**src/rtl/inst_input_queue.sv**
```systemverilog
// Instruction input queue: captures instructions into a DEPTH-entry FIFO and
// replays them to the core over a valid/ready handshake.
module inst_input_queue #(
   parameter int DATA_W   = 8,
   parameter int OPCODE_W = 4,
   parameter int REG_W    = 2,
   parameter int DEPTH    = 4,
   parameter int CNT_W    = $clog2(DEPTH + 1)
) (
   input  logic                clock,
   input  logic                reset,
   input  logic                instv,
   input  logic [OPCODE_W-1:0] opcode,
   input  logic [DATA_W-1:0]   imm,
   input  logic [REG_W-1:0]    src1,
   input  logic [REG_W-1:0]    src2,
   input  logic [REG_W-1:0]    dst,
   input  logic                flush,
   output logic                in_ready,
   output logic                out_valid,
   input  logic                out_ready,
   output logic [OPCODE_W-1:0] out_opcode,
   output logic [DATA_W-1:0]   out_imm,
   output logic [REG_W-1:0]    out_src1,
   output logic [REG_W-1:0]    out_src2,
   output logic [REG_W-1:0]    out_dst,
   output logic [CNT_W-1:0]    count,
   output logic                overflow
);

   localparam int PTR_W = (DEPTH > 1) ? $clog2(DEPTH) : 1;
   localparam int ENT_W = OPCODE_W + DATA_W + 3 * REG_W;

   logic [ENT_W-1:0] r_mem [DEPTH];
   logic [PTR_W-1:0] r_head;
   logic [PTR_W-1:0] r_tail;
   logic [CNT_W-1:0] r_count;
   logic             r_overflow;

   logic             w_full;
   logic             w_empty;
   logic             w_pop;
   logic             w_push;
   logic             w_drop;
   logic [ENT_W-1:0] w_entry;
   logic [ENT_W-1:0] w_head;

   assign w_full  = (r_count == CNT_W'(DEPTH));
   assign w_empty = (r_count == {CNT_W{1'b0}});
   assign w_pop   = !w_empty && out_ready;
   // A full queue still accepts a push when the head retires in the same cycle.
   assign w_push  = instv && (!w_full || w_pop);
   assign w_drop  = instv && w_full && !w_pop;
   assign w_entry = {opcode, imm, src1, src2, dst};

   // Control state: pointers, occupancy and sticky overflow.
   always_ff @(posedge clock) begin
      if (reset) begin
         r_head     <= {PTR_W{1'b0}};
         r_tail     <= {PTR_W{1'b0}};
         r_count    <= {CNT_W{1'b0}};
         r_overflow <= 1'b0;
      end else if (flush) begin
         r_head  <= {PTR_W{1'b0}};
         r_tail  <= {PTR_W{1'b0}};
         r_count <= {CNT_W{1'b0}};
      end else begin
         if (w_push) begin
            r_tail <= r_tail + 1'b1;
         end
         if (w_pop) begin
            r_head <= r_head + 1'b1;
         end
         case ({w_push, w_pop})
            2'b10:   r_count <= r_count + 1'b1;
            2'b01:   r_count <= r_count - 1'b1;
            default: r_count <= r_count;
         endcase
         if (w_drop) begin
            r_overflow <= 1'b1;
         end
      end
   end

   // Entry storage; contents are only ever observed through the head while valid.
   always_ff @(posedge clock) begin
      if (!reset && !flush && w_push) begin
         r_mem[r_tail] <= w_entry;
      end
   end

   assign w_head    = w_empty ? {ENT_W{1'b0}} : r_mem[r_head];
   assign out_valid = !w_empty;
   assign in_ready  = !w_full;
   assign count     = r_count;
   assign overflow  = r_overflow;
   assign {out_opcode, out_imm, out_src1, out_src2, out_dst} = w_head;

endmodule

```
**config.mk**
```make
export PLATFORM = ihp-sg13g2
export DESIGN_NAME = inst_input_queue
export DESIGN_NICKNAME = d
export VERILOG_FILES = /design/src/rtl/inst_input_queue.sv
export SDC_FILE = /design/constraint.sdc
export NUM_CORES = 1
export LEC_CHECK = 0
export ABC_AREA = 1
export BUFFER_PORTS_ARGS = -buffer_cell sg13g2_buf_2
export CORE_MARGIN = 25
export CORE_UTILIZATION = 30
export CTS_CLUSTER_SIZE = 7
export DETAILED_ROUTE_END_ITERATION = 12
export GPL_ROUTABILITY_DRIVEN = 0
export HOLD_SLACK_MARGIN = 0.15
export PLACE_DENSITY_LB_ADDON = 0.25
export SLEW_MARGIN = 20
export SYNTH_ARGS = -nofsm -noshare
export SYNTH_HDL_FRONTEND = slang
export SYNTH_SLANG_ARGS = --single-unit
```
**constraint.sdc**
```tcl
create_clock -name clock -period 1.9 [get_ports clock]
set_input_delay 0.19 -clock clock [delete_from_list [all_inputs] [get_ports clock]]
set_output_delay 0.19 -clock clock [all_outputs]
set_load 0.02 [all_outputs]
```
==> impl_summary.md <==
GRT
The global routing's busiest layer is Metal2. In the global route stage, Metal2 resource usage came out at 0.109. In the global route stage, Metal3 resource usage came out at 0.0754. In the global route stage, overall resource usage came out at 0.0453. The first global-routing pass estimated about 22 mm of wire. Global routing finished with a remaining overflow of 0. The via count of the first global-routing pass is 3,531.

The global routing Metal4 resource utilization is 0. The initial antenna violation count is 0. The pin count of the biggest net entering global routing is 17.

Floorplan
The die boundary height is roughly 210 um. The number of placement rows is between 40 and 50. The starting utilization of the core area is 0.309. The area of the die is 43,600 um2. The core region is between 20,000 and 25,000 um2.

The number of tap instances is 0. The floorplan die width is 209 um. The total I/O pin count is 47.

Timing
The number of pins with negative max-slew slack in the final report is 0. In the finished design, the share of the clock period the worst path needs comes to 0.833. The number of max-fanout violations in the final report is 1.

Between clock sinks in the finished design, the worst skew comes to 0.00547 ns. For the pin with the worst max-slew slack, the measured transition is 0.291 ns. The number of endpoints failing setup at the final stage is 0. The max-slew headroom at the worst pin is 0.884. Across all setup checks in the final design, the least slack found is around 0.32 ns. The number of failing hold endpoints at the final stage is 0.

The time the final worst path needs with I/O delays and setup is 1.58 ns. The upper clock frequency limit is 632 MHz. Setup repair after global routing left no endpoint under its margin. In the final timing run, aggregate negative setup slack is 0 ns.

Clock network
The number of setup buffers added after CTS is 0. Clock-pin slew was measured on the worst setup and hold paths at 0.03 ns. The clock sink count is 82. In this run, CTS created clock tree buffers numbering 17. The number of gates given a new drive strength after cts is 0.

The depth of the CTS H-tree is 4. The clock tree from TritonCTS is done. The clock passes through at most 2 buffers. The clock latency reported for the late side of the worst-skew pair is ~0.30 ns.

The CTS root buffer is sg13g2_buf_8. Buffers inserted to repair hold after CTS numbered 21.

Routing
Using the TritonRoute via totals, the vias-per-cell ratio works out to 5.15. The number of vias in the routed layout is 3,334. For this block, the routed nets add up to 13.9 mm of wire. Once detail routing completed, the nets flagged for antenna violations numbered 0. In the routed design, unresolved DRC markers number 0. The average routed wire per standard cell is 21.5 um. The DRC violation total after the first TritonRoute iteration is 170. The number of detailed-route iterations in the first pass is 4.

Synth
In this run the cell area of the synthesized design comes to 7560 um2. The post-synthesis sequential area ratio is 0.531. The number of flip-flops and latches in the synthesized netlist is 82.

Of all cell types, the one taking the most synthesized area is sg13g2_dfrbpq_1. The count of synthesis-stage warnings from yosys is 1. The number of distinct library cells after synthesis is 20. The post-synthesis cell count is 456. The mean instance size in the synthesized netlist is 16.6 um2. Among all flip-flop cells after synthesis, the most frequent one is sg13g2_dfrbpq_1. Of the post-synthesis cell area, the dominant cell type holds 0.531. By area the synthesized netlist is led by sg13g2_dfrbpq_1, sg13g2_o21ai_1, sg13g2_nand2_2.

Final layout
Summing all non-filler instances in the final layout gives an area of 9480 um2. The count of cells in the finished layout, fillers not included, comes to 647. Leaving out fill and tap cells, the most frequent cell in the layout is sg13g2_o21ai_1.

The final-stage net count is 658. Leaving out fill and tap cells, the most frequent cells in the layout are sg13g2_o21ai_1, sg13g2_dfrbpq_1, sg13g2_tiehi. The number of antenna diodes in the final layout is 0. The fraction of layout instances using a drive strength above 1 is 0.175. The area growth from synthesis to layout is 25.3%.

Setup path
STA puts the critical path data required time at 1.71 ns. STA classifies the critical path startpoint as a register. The critical path class is register to output pin. STA classifies the critical path endpoint as an output pin. At the worst endpoint, the arrival time is between 1 and 1.5 ns. The signal on the critical path passes through inv_1 > buf_1 > buf_1 > a21oi_1 > o21ai_1 > a21oi_1 > buf_2. The critical path's largest stage delay is 0.20 ns. Along the worst path, the maximum fanout reaches 8. The library cell contributing the largest single delay on the critical path is sg13g2_dfrbpq_1.

Hold path
The path class of the tightest hold or removal check is input port to register.

Place
The half-perimeter wire length after detailed placement is 10.8 mm. The number of cells in the design after placement is between 500 and 600. The worst slack at placement is 0.333 ns.

The instance area after placement is 8310 um2. The number of buffers added on ports is 46.

Run
Across the run, the number of max-cap violations was 0.

Outcome
The checks that failed: fanout limit. The run finished, with violations left.

Pwr
The leakage power total is 0.984 uW. For this design the ratio of total power to cell area is 516 nW/um2. Across the VDD grid, the largest voltage drop is 9360 uV.
==> registers in the layout, indices dropped and copies added, names as in the netlist, named ones only <==
signal / flops
r_tail: 2
count: 3
r_mem: 72
r_head: 2
overflow: 1
==> cells by family after synthesis <==
group,share of synthesized area
AO/OA/AOI/OAI,0.156
buffers and inverters,0.112
flip-flops,0.531
other,0.000959
AND/OR/NAND/NOR,0.200
==> layer usage <==
metal   vias up  wire [um]
Metal1     1844          -
Metal2     1474       7500
Metal3       16       6260
Metal4        0        153
Metal5        -          0
==> per-stage QoR <==
| step | power (uW) | util | hold WS, ns |
|---|---|---|---|
| after floorplan | 2920 | - | 0.265 |
| after global placement | 3020 | 0.340 | 0.279 |
| after detailed placement | 3030 | 0.340 | 0.280 |
| after CTS | 4940 | 0.387 | 0.156 |
| after global routing | 5070 | 0.387 | 0.151 |
| final | 4900 | 0.387 | 0.165 |
==> power breakdown <==
part	switching [uW]	internal [uW]	total [uW]
Clock	587	1280	1870
Combinational	185	187	373
Sequential	71.7	2580	2650
==> cells in the mapped netlist, types with 6 or more instances <==
master	instances
sg13g2_o21ai_1	91
sg13g2_dfrbpq_1	82
sg13g2_nand2_1	48
sg13g2_inv_1	46
sg13g2_a21oi_1	39
sg13g2_nand2_2	37
sg13g2_nand2b_1	37
sg13g2_nand3_1	23
sg13g2_buf_1	10
sg13g2_buf_8	10
sg13g2_nor2_1	8
sg13g2_nor3_1	8
sg13g2_buf_16	6
==> worst max-delay path, delay by kind of cell (launching register included) <==
kind | cells | cell delay [ns]
compound gates | 3 | 0.24
buf+inv | 4 | 0.66
flops | 1 | 0.20
==> worst paths after layout <==
path / start / to / slack (ns) / cells after the start
setup / recovery: register / out_src2[0] / 0.32 / 7
hold / removal: imm[1] / r_mem[0][7] / 0.17 / 3
setup reg to reg: count[0] / r_mem[3][10] / 0.34 / 9
hold reg to reg: r_mem[1][3] / r_mem[1][3] / 0.29 / 2
==> final cells by class <==
class / instances / area (um2)
clock buffer: 17 / 749
inverter: 47 / 258
fill: 1582 / 15000
multi-input combinational: 299 / 2690
sequential: 82 / 4020
timing repair buffer: 106 / 1090
tie: 82 / 595
clock inverter: 14 / 76.2
Power figures use the tool's default switching activity.
